<file path="config.mk">
export PLATFORM = ihp-sg13g2
export DESIGN_NAME = dpram_arb
export DESIGN_NICKNAME = d
export VERILOG_FILES = /design/src/rtl/dpram_arb_pkg.sv /design/src/rtl/dpram_arb_pick.sv /design/src/rtl/dpram_arb.sv
export SDC_FILE = /design/constraint.sdc
export NUM_CORES = 1
export LEC_CHECK = 0
export BUFFER_PORTS_ARGS = -buffer_cell sg13g2_buf_4
export CORE_UTILIZATION = 28
export CTS_BUF_LIST = sg13g2_buf_8
export CTS_CLUSTER_DIAMETER = 80
export DETAILED_ROUTE_END_ITERATION = 10
export MAX_ROUTING_LAYER = Metal4
export PLACE_DENSITY = 0.8
export SYNTH_ARGS = -nofsm -noshare
export SYNTH_HDL_FRONTEND = slang
export SYNTH_HIERARCHICAL = 1
export SYNTH_SLANG_ARGS = --single-unit
</file>
<file path="constraint.sdc">
create_clock -name clk -period 1.2 [get_ports clk]
set_clock_uncertainty 0.15 [all_clocks]
set_input_delay 0 -clock clk [delete_from_list [all_inputs] [get_ports clk]]
set_output_delay 0 -clock clk [all_outputs]
set_load 0.005 [all_outputs]
</file>
<file path="src/rtl/dpram_arb_pkg.sv">
// dpram_arb_pkg
//   Shared definitions for the two-master RAM port arbiter.
//   DPRAM_DW  - RAM data width
//   DPRAM_BW  - number of byte lanes (write mask width)
//   owner_t   - who is waiting for the read data returning this cycle
package dpram_arb_pkg;

    localparam int DPRAM_DW = 32;
    localparam int DPRAM_BW = 4;

    typedef enum logic [1:0] {
        OWN_NONE = 2'd0,
        OWN_M0   = 2'd1,
        OWN_M1   = 2'd2
    } owner_t;

endpackage

</file>
<file path="src/rtl/dpram_arb_pick.sv">
// dpram_arb_pick
//   Two-requester picker: grants the preferred requester when it asks,
//   otherwise the other one. Output is one-hot or zero.
//   req[1:0]  in   requests (bit 0 = m0, bit 1 = m1)
//   pref      in   preferred requester (0 = m0, 1 = m1)
//   gnt[1:0]  out  grant, one-hot or zero
module dpram_arb_pick (
    input  logic [1:0] req,
    input  logic       pref,
    output logic [1:0] gnt
);

    always_comb begin
        gnt = 2'b00;
        if (pref == 1'b0) begin
            if (req[0])      gnt = 2'b01;
            else if (req[1]) gnt = 2'b10;
        end else begin
            if (req[1])      gnt = 2'b10;
            else if (req[0]) gnt = 2'b01;
        end
    end

endmodule

</file>
<file path="src/rtl/dpram_arb.sv">
// dpram_arb
//   Arbitrates two masters (m0 = core LSU, m1 = debug/DMA) onto one port of
//   the byte-maskable dual-port RAM. One access per cycle; read data comes
//   back one cycle after the grant and is routed only to its owner.
//   Build option: define DPRAM_ARB_RR_EN for round-robin arbitration;
//   otherwise fixed priority m0 > m1 with an m1 starvation guard.
//   Ports:
//     clk, rst                      clock, async active-high reset
//     mN_req/we/wem/addr/wdata      master N request and fields (N = 0, 1)
//     mN_gnt                        access accepted this cycle (combinational)
//     mN_rvalid/mN_rdata            read response, rdata is 0 when not valid
//     ram_en/we/wem/addr/din        RAM port drive, all zero when idle
//     ram_dout                      RAM registered read data
module dpram_arb
    import dpram_arb_pkg::*;
#(
    parameter int AW         = 16,
    parameter int STARVE_MAX = 4
) (
    input  logic                clk,
    input  logic                rst,

    input  logic                m0_req,
    input  logic                m0_we,
    input  logic [DPRAM_BW-1:0] m0_wem,
    input  logic [AW-1:0]       m0_addr,
    input  logic [DPRAM_DW-1:0] m0_wdata,
    output logic                m0_gnt,
    output logic                m0_rvalid,
    output logic [DPRAM_DW-1:0] m0_rdata,

    input  logic                m1_req,
    input  logic                m1_we,
    input  logic [DPRAM_BW-1:0] m1_wem,
    input  logic [AW-1:0]       m1_addr,
    input  logic [DPRAM_DW-1:0] m1_wdata,
    output logic                m1_gnt,
    output logic                m1_rvalid,
    output logic [DPRAM_DW-1:0] m1_rdata,

    output logic                ram_en,
    output logic                ram_we,
    output logic [DPRAM_BW-1:0] ram_wem,
    output logic [AW-1:0]       ram_addr,
    output logic [DPRAM_DW-1:0] ram_din,
    input  logic [DPRAM_DW-1:0] ram_dout
);

    logic [1:0] req;
    logic [1:0] pick_gnt;
    logic [1:0] gnt;
    logic       pref;
    owner_t     rd_owner;
    owner_t     rd_owner_nxt;

    assign req = {m1_req, m0_req};

    dpram_arb_pick u_pick (
        .req  (req),
        .pref (pref),
        .gnt  (pick_gnt)
    );

    // Grants are masked during reset so nothing reaches the RAM while the
    // arbiter state is being cleared.
    assign gnt    = rst ? 2'b00 : pick_gnt;
    assign m0_gnt = gnt[0];
    assign m1_gnt = gnt[1];

`ifdef DPRAM_ARB_RR_EN
    // rr_ptr names the master preferred in the next arbitration; after any
    // grant it flips to the master that did not win.
    logic rr_ptr;

    always_ff @(posedge clk or posedge rst) begin
        if (rst) begin
            rr_ptr <= 1'b0;
        end else if (gnt[0]) begin
            rr_ptr <= 1'b1;
        end else if (gnt[1]) begin
            rr_ptr <= 1'b0;
        end
    end

    assign pref = rr_ptr;
`else
    // Starvation guard: m0 normally wins, but once m1 has been denied in
    // STARVE_MAX consecutive cycles it is preferred for one arbitration.
    localparam logic [3:0] STARVE_LIM = 4'(STARVE_MAX);
    logic [3:0] starve_cnt;

    always_ff @(posedge clk or posedge rst) begin
        if (rst) begin
            starve_cnt <= 4'd0;
        end else if (!m1_req || gnt[1]) begin
            starve_cnt <= 4'd0;
        end else if (gnt[0] && (starve_cnt != STARVE_LIM)) begin
            starve_cnt <= starve_cnt + 4'd1;
        end
    end

    assign pref = (starve_cnt == STARVE_LIM);
`endif

    // Request mux: the winner's fields go to the RAM. Reads present a zero
    // byte mask so the RAM never sees a stray write lane.
    always_comb begin
        ram_en   = 1'b0;
        ram_we   = 1'b0;
        ram_wem  = '0;
        ram_addr = '0;
        ram_din  = '0;
        if (gnt[0]) begin
            ram_en   = 1'b1;
            ram_we   = m0_we;
            ram_wem  = m0_we ? m0_wem : '0;
            ram_addr = m0_addr;
            ram_din  = m0_wdata;
        end else if (gnt[1]) begin
            ram_en   = 1'b1;
            ram_we   = m1_we;
            ram_wem  = m1_we ? m1_wem : '0;
            ram_addr = m1_addr;
            ram_din  = m1_wdata;
        end
    end

    // The owner tracks only the read granted in the previous cycle, which
    // is what lets a new access be granted while that data returns.
    always_comb begin
        rd_owner_nxt = OWN_NONE;
        if (gnt[0] && !m0_we) begin
            rd_owner_nxt = OWN_M0;
        end else if (gnt[1] && !m1_we) begin
            rd_owner_nxt = OWN_M1;
        end
    end

    always_ff @(posedge clk or posedge rst) begin
        if (rst) begin
            rd_owner <= OWN_NONE;
        end else begin
            rd_owner <= rd_owner_nxt;
        end
    end

    assign m0_rvalid = (rd_owner == OWN_M0);
    assign m1_rvalid = (rd_owner == OWN_M1);
    assign m0_rdata  = m0_rvalid ? ram_dout : '0;
    assign m1_rdata  = m1_rvalid ? ram_dout : '0;

endmodule
</file>
# ---- Yosys cells after proc, flatten, opt, wreduce, memory -nomap -nowiden
# Cells that the tools add are included.
dict set report totals {
  reg_bits 6
  mem_count 0
  ram_bits 0
  latchBits 0
  mem_bits_ro 0
  wordCells 39
  out_inout_bits 122
  in_bits 142
}
dict set report classes {
  addsub 1
  n_mux 24
  eq_ne 4
  n_shift 0
  n_lt_le_gt_ge 0
  reduce_logical 8
  bitwise_logic 0
  n_div 0
  mul 0
}
# op n
set op_table {}
lappend op_table {{$mux W32} 4}
lappend op_table {{$mux W16} 2}
lappend op_table {{$mux W4} 6}
lappend op_table {{$mux W2} 7}
lappend op_table {{$mux W1} 5}
lappend op_table {{$add A4 B1 Y4 const B} 1}
lappend op_table {{$eq A4 B3 Y1 const B} 1}
lappend op_table {{$ne A4 B3 Y1 const B} 1}
lappend op_table {{$logic_and A1 B1 Y1} 3}
lappend op_table {{$logic_not A1 Y1} 3}
lappend op_table {{$eq A2 B1 Y1 const B} 1}
lappend op_table {{$eq A2 B2 Y1 const B} 1}
lappend op_table {{$reduce_bool A2 Y1} 1}
lappend op_table {{$logic_or A1 B1 Y1} 1}

# ---- Longest topological paths before layout
# Gate-level depths: netlist of run 1.
dict set report depth {
  ltp_word 7
  ltp_mapped 10
  mapped_depth_nobuf 8
}

# ---- Hierarchy
# The synthesis of run 1 kept the hierarchy.
# module cells_per_inst area_per_inst_um2 seq_area_each_um2 n_inst
set by_module_without_submodules {}
lappend by_module_without_submodules {dpram_arb 226 2346.0 293.9 1}
lappend by_module_without_submodules {dpram_arb_pick 4 32.7 0.0 1}

# ---- Worst setup path before layout of run 1
# Ideal clock, no wire load.
dict set report synth_path {
  path_kind {register to register}
  startpoint {register starve_cnt[0]}
  endpoint {register starve_cnt[1]}
  n_path_buf 1
  synth_period_minus_slack_ps 1191
  setup_ps 120
  path_stages_with_launch 9
  slack_ps 9
  t_arrival_ps 921
  t_required_ps 930
  cell_sequence {dfrbpq_1 -> nor4_1 -> a21oi_1 -> nand2_2 -> inv_2 -> buf_8 -> nand2_1 -> xor2_1 -> nor2_1}
}
dict set report synth_via {
  elab_chain_cells 5
  word_cells_on_any_way 10
  cone_classes {add/sub: 1; eq/ne: 2; mux: 4; reduce/logical: 3}
}
# element line_no
set synth_rtl {}
lappend synth_rtl {{start: declaration} dpram_arb.sv:90} ;# logic [3:0] starve_cnt;
lappend synth_rtl {{start signal: assignment} dpram_arb.sv:98} ;# starve_cnt <= starve_cnt + 4'd1;
lappend synth_rtl {{$eq A4 B3 Y1} dpram_arb.sv:102} ;# assign pref = (starve_cnt == STARVE_LIM);
lappend synth_rtl {{via pref} dpram_arb.sv:52} ;# logic pref;
lappend synth_rtl {{$mux W2} dpram_arb_pick.sv:15} ;# if (pref == 1'b0) begin
lappend synth_rtl {{via pick_gnt[0]} dpram_arb.sv:50} ;# logic [1:0] pick_gnt;
lappend synth_rtl {{$mux W2} dpram_arb.sv:66} ;# assign gnt = rst ? 2'b00 : pick_gnt;
lappend synth_rtl {{$logic_and A1 B1 Y1} dpram_arb.sv:97} ;# end else if (gnt[0] && (starve_cnt != STARVE_LIM)) begin
lappend synth_rtl {{$reduce_bool A2 Y1 (no source line)} --}
# The timed path passes the listed nets, and every way through them passes these cells. The select of a mux whose other input is x is not followed.
# A chain may end at the register's enable or synchronous reset.

# ---- Worst setup path after layout of run 1
dict set report layout_path {
  startpoint {register starve_cnt[3]}
  endpoint {output port ram_din[3]}
}
dict set report layout_via {
  elab_chain_cells 5
}
# element line_no
set layout_rtl {}
lappend layout_rtl {{$eq A4 B3 Y1} dpram_arb.sv:102}
lappend layout_rtl {{via pref} dpram_arb.sv:52}
lappend layout_rtl {{$mux W2} dpram_arb_pick.sv:15}
lappend layout_rtl {{via pick_gnt[1]} dpram_arb.sv:50}
lappend layout_rtl {{$mux W2} dpram_arb.sv:66}
lappend layout_rtl {{$mux W32} dpram_arb.sv:119} ;# end else if (gnt[1]) begin
lappend layout_rtl {{$mux W32} dpram_arb.sv:113} ;# if (gnt[0]) begin
lappend layout_rtl {{end: declaration} dpram_arb.sv:45} ;# output logic [DPRAM_DW-1:0] ram_din,
# The timed path passes the listed nets, and every way through them passes these cells.

==> reports/results.tsv, run 1 <==
stage	metric	value	unit
status	status	complete, but fails checks	
status	violated checks	setup timing	
power	power density relative to cell area	175	nW/um^2
critical_path	launching point of the worst reg2reg path	starve_cnt[2]	
yosys	top-count cell post-synth	sg13g2_and2_1	
placed_design	routability congestion estimate from global placement	0.806	
route	drt first pass iters	4	
critical_path	element type at the critical path end	output pin	
critical_path	Worst setup SP type	register	
power	leakage component of the power	198	nW
yosys	number of standard cells after synthesis	230	
yosys	post-synthesis cell type count	25	
cells_and_area	final instance count without filler cells	536	
timing	post-route minimum period	1.41	ns
critical_path	Critical Path Sink	ram_din[3]	
global_routing	largest net degree at the start of global routing	9	
floorplanning	die footprint	16200	sq um
floorplanning	Starting Density	28.6	%
yosys	syn avg cell area	10.3	sq um
critical_path	crit-path max FO	7	
route	post-detailed-route count of antenna-violating nets	0	
floorplanning	number of tap instances	0	
route	1st-iter DRT viols	169	
timing	number of endpoints failing setup at the final stage	54	
critical_path	critical path start-end classification	reg2out	
critical_path	reg2reg setup slack	-0.02	ns
floorplanning	area inside the core boundary	8320	sq um
placed_design	hpwl dp	13600	um
global_routing	remaining global-route overflow	0	
cts	clock tree from TritonCTS	built	
critical_path	Arr. time, crit path	1.26	ns
route	total number of vias	2496	
floorplanning	Die Height	127	um
cts	maximum buffer depth of the clock tree	2	
global_routing	via count of the first global-routing pass	2663	
critical_path	required time worst endpoint	1.05	ns
route	post-detailed-route DRC marker count	0	
timing	Total Neg Setup Slack	-8.32	ns
critical_path	worst reg2reg path depth	10	
yosys	cell types with the largest area share after synthesis	sg13g2_and2_1, sg13g2_a22oi_1, sg13g2_dfrbpq_1, sg13g2_inv_1, sg13g2_buf_8	
timing	unrepaired setup endpoints after global routing	true	
cells_and_area	share of layout cells above drive strength 1	56.2	%
yosys	most instantiated cells after synthesis	sg13g2_and2_1, sg13g2_inv_1, sg13g2_a22oi_1	
yosys	number of warnings printed during yosys synthesis	4	
global_routing	global router's overall resource usage	16.9	%
yosys	flip-flop and latch count after synthesis	6	
timing	smallest setup slack after layout	-0.209	ns
timing	max-slew violations	0	
timing	period utilisation layout	117	%
timing	transition time at the pin with the least slew margin	0.189	ns
power	sum of internal, switching and leakage power	1.16	mW
yosys	dominant cell type by area after synthesis	sg13g2_and2_1	
flow_run	Max-cap violations	0	
yosys	sequential-to-total area share from yosys stat	12.4	%
cells_and_area	Synth-to-Final Area Change	179	%
placed_design	number of placed instances with taps included	521	
critical_path	terminus of the critical flop-to-flop path	starve_cnt[3]	
cts	number of clock sinks seen by CTS	6	
cells_and_area	Final Net Count	680	
cts	library cell used as clock root buffer	sg13g2_buf_8	
global_routing	first-pass GRT wire length	20800	um
route	vias per inst	4.66	
floorplanning	Top-Level Pins	264	
yosys	netlist area before placement	2380	sq um
cts	clock transition at the registers of the reported paths	0.02	ns
timing	max-fanout violation count	0	
min_path	class of the most critical hold timing path	in2out	
timing	Slew Limit Headroom	92.5	%
floorplanning	Die Span X	127	um
global_routing	number of antenna violations at the first check in global routing	0	
yosys	area share of the leading cell type in the synthesized netlist	24.8	%
route	Total Routed Length	14900	um
critical_path	first element of the critical path	starve_cnt[3]	
timing	hold violation count in the final report	0	
route	detailed-route wire length per cell	27.8	um
cells_and_area	Antenna Diode Count	0	
cts	total CTS buffers	3	
placed_design	PortBufs	263	
floorplanning	number of rows created at floorplan	24	
yosys	Net Count, Synth	372	
timing	Fmax achieved	710	MHz
yosys	Main synth FF type	sg13g2_dfrbpq_1	
cts	insertion delay of the later-clocked pin in the worst-skew pair	0.12	ns
cts	number of levels in the clock H-tree	1	
power	Worst IR Drop VDD	2.42	mV
## critical path, stage by stage, from the launching register on
cell	delay, ns
sg13g2_dfrbpq_2	0.18
sg13g2_nor4_2	0.15
sg13g2_nand2b_1	0.10
sg13g2_and2_1	0.10
sg13g2_nand2b_2	0.06
sg13g2_nor2_2	0.09
sg13g2_buf_4	0.13
sg13g2_buf_1	0.10
sg13g2_a22oi_1	0.08
sg13g2_inv_1	0.05
sg13g2_buf_4	0.09
## where the power goes
group	switching [mW]	internal, mW
registers	0.00157	0.278
clock network	0.0614	0.183
logic	0.200	0.438
total	0.263	0.899
## layout make-up
cell class	count	area, sq um
Timing Repair Buffer	323	4490
Fill cell	348	1670
Multi-Input combinational cell	150	1480
Inverter	54	303
Sequential cell	6	299
Clock buffer	3	70.8
## state kept, by name, indices dropped and copies added (netlist names)
name        count
rd_owner        2
starve_cnt      4
## per-layer routing
layer	wire [um]	GRT usage, %	vias to the layer above
Metal5	0	-	-
Metal4	291	0.178	0
Metal3	7630	21.1	44
Metal2	6990	27.9	1094
Metal1	-	-	1358
## how the worst min path moves through the flow
stage | startpoint | endpoint | slack (ns) | cells past startpoint
after floorplan | ram_dout[0] | m0_rdata[0] | -0.09 | 1
final | ram_dout[17] | m0_rdata[17] | 0.04 | 3
after CTS | ram_dout[12] | m1_rdata[12] | 0.04 | 3
after detailed placement | m1_we | rd_owner[1] | 0.01 | 2
after global routing | ram_dout[2] | m0_rdata[2] | 0.05 | 3
after global placement | m1_we | rd_owner[1] | 0.01 | 2
## through the flow
step,worst slack [ns],utilization (%),hold WS [ns],cell area (sq um)
2_1_floorplan,0.00920,-,-0.0917,2380
3_3_place_gp,-0.0351,76.3,0.0115,6340
3_5_place_dp,-0.104,76.3,0.0121,6340
4_1_cts,-0.201,78.9,0.0442,6560
5_1_grt,-0.309,79.9,0.0460,6640
6_report,-0.209,79.9,0.0424,6640
## logic make-up after synthesis
kind of cell           synth area share [%]
XOR/XNOR                               1.83
AO/OA/AOI/OAI                          23.1
AND/OR/NAND/NOR                        36.4
flip-flops                             12.4
buffers and inverters                  26.3
## timing repair
item                                    CTS  global route
endpoints found under the hold margin    12             0
setup buffers                             1             7
gates resized for setup                  10            12
hold buffers                              4             0
endpoints found under the setup margin   56            78
pin swaps                                 5             9
## placed cells by master, fill, tap and decap left out, types with 2 or more instances in the layout
cell type	n
sg13g2_buf_1	33
sg13g2_inv_2	2
sg13g2_buf_4	263
sg13g2_dfrbpq_2	3
sg13g2_nor2_1	4
sg13g2_xor2_1	2
sg13g2_a22oi_1	49
sg13g2_nand2_2	2
sg13g2_buf_2	12
sg13g2_nor2b_1	2
sg13g2_dfrbpq_1	3
sg13g2_nand3_1	9
sg13g2_and2_1	65
sg13g2_inv_1	51
sg13g2_buf_8	14
sg13g2_dlygate4sd3_1	4
sg13g2_nand2_1	7
No activity file was read; power rests on OpenSTA's default activity.
==> run 2: changes to the inputs <==
--- a/config.mk
+++ b/config.mk
@@ -12,6 +12,7 @@
 export DETAILED_ROUTE_END_ITERATION = 10
 export MAX_ROUTING_LAYER = Metal4
 export PLACE_DENSITY = 0.8
+export REMOVE_ABC_BUFFERS = 1
 export SYNTH_ARGS = -nofsm -noshare
 export SYNTH_HDL_FRONTEND = slang
 export SYNTH_HIERARCHICAL = 1
==> reports/results.tsv, run 2 (synthesized netlist as in run 1, its figures left out) <==
stage	metric	value	unit	change
critical_path	Worst setup SP type	register		
power	Sequential Power Share	23.6	%	-0.5 points
floorplanning	area inside the core boundary	8320	sq um	unchanged
cells_and_area	share of layout cells above drive strength 1	56.5	%	+0.37 points
critical_path	Arr. time, crit path	1.36	ns	+0.10 ns
cells_and_area	final instance count without filler cells	529		-1.3%
timing	Fmax achieved	664	MHz	-6.4%
route	total number of vias	2517		+0.84%
timing	max-fanout violation count	0		unchanged
power	net switching power of the design	269	uW	+2.4%
timing	smallest setup slack after layout	-0.305	ns	-0.0967 ns
critical_path	crit-path max FO	8		+1
status	violated checks	setup timing		
cts	clock tree from TritonCTS	built		
cells_and_area	biggest regs	starve_cnt (4), rd_owner (2)		
cells_and_area	most common cell after layout, fill and taps aside	sg13g2_buf_4		
min_path	class of the most critical hold timing path	in2async		
critical_path	library cell contributing the largest single delay on the critical path	sg13g2_dfrbpq_2		
placed_design	hpwl dp	15100	um	+11%
timing	final worst hold slack	0.00443	ns	-0.0379 ns
floorplanning	die footprint	16200	sq um	unchanged
timing	hold violation count in the final report	0		unchanged
power	portion of total power attributed to combinational logic	56.1	%	+1.2 points
cells_and_area	Antenna Diode Count	0		unchanged
cells_and_area	max FFs per register	4		unchanged
floorplanning	Die Height	127	um	unchanged
critical_path	dominant delay contributor by cell family on the critical path	simple AND/OR/NAND/NOR gates		
floorplanning	Starting Density	28.6	%	unchanged
timing	period utilisation layout	125	%	+8.1 points
power	switching share of power	22.7	%	+0.090 points
cts	number of levels in the clock H-tree	1		unchanged
power	share of total power in the clock network	20.4	%	-0.7 points
global_routing	global router's overall resource usage	18.8	%	+1.9 points
timing	transition time at the pin with the least slew margin	0.158	ns	-0.0315 ns
route	post-detailed-route DRC marker count	0		unchanged
global_routing	first-pass GRT wire length	22400	um	+7.9%
route	vias per inst	4.76		+2.2%
timing	Slew Limit Headroom	93.7	%	+1.3 points
global_routing	largest net degree at the start of global routing	9		unchanged
cells_and_area	Top reg by flops	starve_cnt		
power	power density relative to cell area	173	nW/um^2	-0.83%
cells_and_area	Synth-to-Final Area Change	187	%	
flow_run	Max-cap violations	0		unchanged
cts	library cell used as clock root buffer	sg13g2_buf_8		
floorplanning	Die Span X	127	um	unchanged
timing	unrepaired setup endpoints after global routing	true		
route	Total Routed Length	16600	um	+11%
route	1st-iter DRT viols	104		-38%
route	total Metal4 wirelength after detailed routing	297	um	+2.1%
global_routing	Metal2 layer usage reported by global route	24.3	%	-3.6 points
global_routing	Metal3 Resource Use GR	28.6	%	+7.5 points
global_routing	Most Used Layer, Global Route	Metal3		
route	length of routed wiring on Metal2	5940	um	-15%
route	post-detailed-route count of antenna-violating nets	0		unchanged
critical_path	worst path cell trace	inv_4 -> nor4_2 -> nand2b_1 -> and2_1 -> nand2b_2 -> nor2_2 -> buf_8 -> buf_16 -> buf_16 -> a22oi_1 -> inv_1 -> buf_8		
status	status	complete, but fails checks		
cts	total CTS buffers	3		unchanged
critical_path	required time worst endpoint	1.05	ns	about the same
route	Metal3 WL post-DR	10400	um	+36%
power	Worst IR Drop VDD	1.38	mV	-43%
placed_design	routability congestion estimate from global placement	0.942		+17%
global_routing	Global Route Metal4 Usage	0.119	%	-0.059 points
critical_path	Critical Path Max Stage Delay	0.20	ns	+0.02 ns
critical_path	number of buffers and inverters on the critical path	6		+2
power	total internal power	916	uW	+1.9%
global_routing	via count of the first global-routing pass	2702		+1.5%
cts	clock transition at the registers of the reported paths	0.02	ns	about the same
route	detailed-route wire length per cell	31.4	um	+13%
timing	number of endpoints failing setup at the final stage	57		+5.6%
cts	maximum buffer depth of the clock tree	2		unchanged
timing	Total Neg Setup Slack	-12.93	ns	-4.60 ns
floorplanning	Top-Level Pins	264		unchanged
cts	number of clock sinks seen by CTS	6		unchanged
power	leakage component of the power	196	nW	-1.1%
cells_and_area	most frequent cells in the layout	sg13g2_buf_4, sg13g2_and2_1, sg13g2_inv_1, sg13g2_a22oi_1, sg13g2_buf_1		
cells_and_area	Final Net Count	673		-1.0%
global_routing	number of antenna violations at the first check in global routing	0		unchanged
cells_and_area	total of fill cells in the finished design	329		-5.5%
cells_and_area	core occupancy in the finished layout	82.2	%	+2.3 points
placed_design	number of placed instances with taps included	518		-0.58%
floorplanning	number of rows created at floorplan	24		unchanged
floorplanning	number of tap instances	0		unchanged
route	drt first pass iters	4		unchanged
cts	insertion delay of the later-clocked pin in the worst-skew pair	0.12	ns	about the same
critical_path	critical path start-end classification	reg2out		
critical_path	element type at the critical path end	output pin		
timing	max-slew violations	0		unchanged
global_routing	remaining global-route overflow	0		unchanged
timing	post-route minimum period	1.51	ns	+0.0967 ns
placed_design	PortBufs	263		unchanged
[run 2: cell count changes in the layout (fill, tap and decap cells not counted), moves of 4 or more]
cell	delta
sg13g2_buf_1	-5
sg13g2_buf_2	-8
sg13g2_buf_8	+6
sg13g2_buf_4	-4
sg13g2_buf_16	+5
[run 2: metal layers]
layer	part of all wire, %	up-vias
Metal2	36	1119
Metal4	1.8	0
Metal1	-	1345
Metal3	62	53
Metal5	0	-
[run 2: path summary, 6_finish.rpt]
path,start,to,slack (ns),cells after the start
max in group asynchronous,rst,rd_owner[1],0.87,2
max,starve_cnt[2],ram_addr[8],-0.31,12
min,rst,starve_cnt[2],0.004,2
max reg2reg,starve_cnt[2],starve_cnt[2],-0.05,10
min reg2reg,starve_cnt[3],starve_cnt[3],0.23,2
min in group clk,ram_dout[9],m0_rdata[9],0.04,3
[run 2: what timing repair did]
action / CTS / global route
endpoints found under the setup margin: 59 / 68
setup buffers: 5 / 2
gates resized for setup: 19 / 19
hold endpoints to repair: 6 / 0
pin swaps: 19 / 20
hold buffers: 3 / 0
[run 2: cell type report]
| cell class | count | area [sq um] | share of cell area [%] |
|---|---|---|---|
| clock buffer | 3 | 70.8 | 1.04 |
| inverter | 54 | 307 | 4.49 |
| multi-input combinational | 150 | 1480 | 21.7 |
| sequential | 6 | 296 | 4.33 |
| timing repair buffer | 316 | 4680 | 68.4 |
[run 2: per-stage QoR]
step / worst slack [ns] / total power [mW] / area (sq um)
2_1_floorplan: -0.393 / 0.394 / 2050
3_3_place_gp: -0.0736 / 0.882 / 6330
3_5_place_dp: -0.290 / 0.895 / 6330
4_1_cts: -0.233 / 1.16 / 6650
5_1_grt: -0.400 / 1.24 / 6830
6_report: -0.305 / 1.18 / 6830
[run 2: power by group through the flow]
stage	Sequential [mW]	Combinational (mW)	Clock, mW
global route	0.280	0.704	0.252
CTS	0.279	0.639	0.246
floorplan	0.281	0.113	0
global placement	0.280	0.602	0
finish	0.279	0.664	0.241
detailed placement	0.280	0.614	0
==> run 3: changes to the inputs <==
--- a/config.mk
+++ b/config.mk
@@ -6,14 +6,13 @@
 export NUM_CORES = 1
 export LEC_CHECK = 0
 export BUFFER_PORTS_ARGS = -buffer_cell sg13g2_buf_4
-export CORE_UTILIZATION = 28
+export CORE_UTILIZATION = 32
 export CTS_BUF_LIST = sg13g2_buf_8
 export CTS_CLUSTER_DIAMETER = 80
 export DETAILED_ROUTE_END_ITERATION = 10
 export MAX_ROUTING_LAYER = Metal4
-export PLACE_DENSITY = 0.8
+export PLACE_DENSITY_LB_ADDON = 0.08
 export REMOVE_ABC_BUFFERS = 1
 export SYNTH_ARGS = -nofsm -noshare
 export SYNTH_HDL_FRONTEND = slang
-export SYNTH_HIERARCHICAL = 1
 export SYNTH_SLANG_ARGS = --single-unit
==> reports/results.tsv, run 3 <==
stage	metric	value	unit	change
power	leakage component of the power	207	nW	+5.4%
timing	transition time at the pin with the least slew margin	0.230	ns	+0.0728 ns
yosys	compound-gate portion of the synthesized area	24.4	%	+1.2 points
critical_path	library cell contributing the largest single delay on the critical path	sg13g2_dfrbpq_1		
route	Total Routed Length	15500	um	-6.3%
route	vias per inst	4.84		+1.6%
power	power density relative to cell area	172	nW/um^2	-0.76%
yosys	area share of the leading cell type in the synthesized netlist	20.6	%	-4.2 points
timing	hold violation count in the final report	0		unchanged
global_routing	first-pass GRT wire length	22500	um	+0.52%
floorplanning	Die Height	132	um	+3.9%
timing	max-fanout violation count	0		unchanged
cells_and_area	Final Net Count	730		+8.5%
yosys	area share of and/or/nand/nor cells after synthesis	52.0	%	+16 points
timing	max-slew violations	0		unchanged
placed_design	hpwl dp	14100	um	-6.4%
global_routing	number of antenna violations at the first check in global routing	0		unchanged
yosys	flip-flop and latch count after synthesis	6		unchanged
placed_design	pre-CTS worst setup slack	0.0296	ns	+0.320 ns
yosys	number of warnings printed during yosys synthesis	1		-3
cts	library cell used as clock root buffer	sg13g2_buf_8		
yosys	syn avg cell area	10.4	sq um	+0.53%
cells_and_area	Antenna Diode Count	0		unchanged
cts	total CTS buffers	3		unchanged
timing	Total Neg Setup Slack	-0.704	ns	+12.22 ns
route	drt first pass iters	4		unchanged
min_path	class of the most critical hold timing path	in2out		
yosys	netlist area before placement	3020	sq um	+27%
critical_path	Critical Path Max Stage Delay	0.18	ns	-0.02 ns
status	status	complete, but fails checks		
critical_path	Worst setup SP type	register		
cells_and_area	max FFs per register	4		unchanged
yosys	main combinational cell family by area after synthesis	simple AND/OR/NAND/NOR gates		
yosys	portion of netlist area occupied by mux cells	0	%	unchanged
cells_and_area	Synth-to-Final Area Change	140	%	
route	total number of vias	2834		+13%
critical_path	Arr. time, crit path	1.08	ns	-0.28 ns
floorplanning	Top-Level Pins	264		unchanged
critical_path	crit-path max FO	7		-1
timing	post-route minimum period	1.23	ns	-0.274 ns
global_routing	largest net degree at the start of global routing	9		unchanged
flow_run	Max-cap violations	0		unchanged
cells_and_area	most common cell after layout, fill and taps aside	sg13g2_buf_4		
global_routing	global router's overall resource usage	16.4	%	-2.4 points
floorplanning	number of tap instances	0		unchanged
cells_and_area	total of fill cells in the finished design	432		+31%
yosys	top-count cell post-synth	sg13g2_and2_1		
timing	Slew Limit Headroom	90.8	%	-2.9 points
critical_path	number of buffers and inverters on the critical path	3		-3
route	detailed-route wire length per cell	26.5	um	-15%
critical_path	worst path cell trace	nor2b_2 -> nand3_1 -> and2_2 -> buf_8 -> buf_2 -> a21o_1 -> buf_4		
cts	clock tree from TritonCTS	built		
yosys	dominant cell type by area after synthesis	sg13g2_a21o_1		
cts	maximum buffer depth of the clock tree	2		unchanged
critical_path	critical path start-end classification	reg2out		
timing	number of endpoints failing setup at the final stage	44		-23%
route	post-detailed-route count of antenna-violating nets	0		unchanged
critical_path	element type at the critical path end	output pin		
yosys	most instantiated cells after synthesis	sg13g2_and2_1, sg13g2_nand2_1, sg13g2_nor2_1		
yosys	cell types with the largest area share after synthesis	sg13g2_a21o_1, sg13g2_and2_1, sg13g2_nand2_1, sg13g2_nor2_1, sg13g2_dfrbpq_1		
global_routing	via count of the first global-routing pass	2992		+11%
cts	number of clock sinks seen by CTS	6		unchanged
yosys	number of standard cells after synthesis	290		+26%
cells_and_area	Top reg by flops	starve_cnt		
critical_path	dominant delay contributor by cell family on the critical path	simple AND/OR/NAND/NOR gates		
cells_and_area	most frequent cells in the layout	sg13g2_buf_4, sg13g2_and2_1, sg13g2_nand2_1, sg13g2_nor2_1, sg13g2_a21o_1		
critical_path	number of cells on the critical path	7		-5
cells_and_area	combined area of the multi-input logic cells	2330	sq um	+57%
cells_and_area	biggest regs	starve_cnt (4), rd_owner (2)		
timing	unrepaired setup endpoints after global routing	true		
status	violated checks	setup timing		
cts	number of levels in the clock H-tree	1		unchanged
floorplanning	number of rows created at floorplan	25		+4.2%
timing	final worst hold slack	0.0411	ns	+0.0367 ns
floorplanning	die footprint	17500	sq um	+7.9%
critical_path	required time worst endpoint	1.05	ns	about the same
placed_design	PortBufs	263		unchanged
yosys	post-synthesis cell type count	20		-20%
timing	Fmax achieved	812	MHz	+22%
cts	insertion delay of the later-clocked pin in the worst-skew pair	0.12	ns	about the same
cells_and_area	flip-flop and latch area	294	sq um	-0.61%
cells_and_area	share of layout cells above drive strength 1	51.0	%	-5.5 points
placed_design	routability congestion estimate from global placement	0.784		-17%
timing	period utilisation layout	103	%	-23 points
floorplanning	Starting Density	33.1	%	+4.5 points
cts	clock transition at the registers of the reported paths	0.02	ns	about the same
global_routing	remaining global-route overflow	0		unchanged
floorplanning	Die Span X	132	um	+3.9%
min_path	Min-Delay Path Depth	3		
route	post-detailed-route DRC marker count	0		unchanged
yosys	sequential-to-total area share from yosys stat	9.74	%	-2.6 points
yosys	Main synth FF type	sg13g2_dfrbpq_1		
floorplanning	area inside the core boundary	9120	sq um	+9.6%
yosys	XOR/XNOR share of the synthesized area	0	%	-1.8 points
power	Worst IR Drop VDD	3.00	mV	+120%
timing	smallest setup slack after layout	-0.0308	ns	+0.274 ns
critical_path	worst reg2reg path depth	5		-5
route	1st-iter DRT viols	204		+96%
-- run 3: cell types whose count changed after synthesis, sizes merged, moves of 6 or more --
cell   change
nor2      +49
buf        +6
nand3      -7
a21o      +49
o21ai      +7
inv       -50
nand2     +47
a22oi     -47
-- run 3: path summary, 6_finish.rpt --
path	from	to	slack, ns
worst max-delay path	starve_cnt[2]	ram_din[6]	-0.03
worst min-delay path	ram_dout[13]	m0_rdata[13]	0.04
worst max register to register	starve_cnt[2]	rd_owner[0]	0.17
worst min register to register	starve_cnt[3]	starve_cnt[3]	0.19
max in group asynchronous	rst	starve_cnt[1]	0.76
min in group asynchronous	rst	rd_owner[1]	0.11
-- run 3: kinds of logic after synthesis --
group,count (synthesis)
compound gates,61
buf+inv,30
flops,6
simple gates,193
-- run 3: what timing repair did --
item                                   in CTS  in global routing
pin swaps                                   2                 31
setup buffers                               2                  7
hold buffers                                5                  0
setup endpoints to repair                  52                 67
endpoints found under the hold margin       6                  0
gates resized for setup                     6                 15
gates cloned                                0                  0
-- run 3: cell type report --
class / instances / area share (%)
Timing Repair Buffer: 319 / 62.5
Multi-Input combinational cell: 254 / 32.1
Clock buffer: 3 / 0.977
Sequential cell: 6 / 4.06
Inverter: 4 / 0.301
-- run 3: worst reg2reg max path, delay by kind of cell (launching register included) --
kind          cells  stage delay, ns
simple gates      4            0.48
flops             1            0.18
buf+inv           1            0.11
-- run 3: power breakdown --
group / switching, mW / internal [mW]
sequential: 0.00182 / 0.277
combinational: 0.229 / 0.494
clock: 0.0603 / 0.183
total: 0.291 / 0.955
-- run 3: layer usage --
layer | wire length (um) | vias to the layer above | GRT usage [%]
Metal5 | 0 | - | -
Metal4 | 278 | 0 | 0.162
Metal3 | 7360 | 56 | 19.5
Metal2 | 7910 | 1260 | 28.4
Metal1 | - | 1518 | -
-- run 3: through the flow --
step,util (%),instance area (sq um),total power [mW],cells
5_1_grt,79.4,7240,1.31,586
6_report,79.4,7240,1.25,586
3_3_place_gp,75.0,6840,0.941,569
2_1_floorplan,-,2620,0.440,264
3_5_place_dp,75.1,6840,0.954,570
4_1_cts,77.1,7030,1.22,580
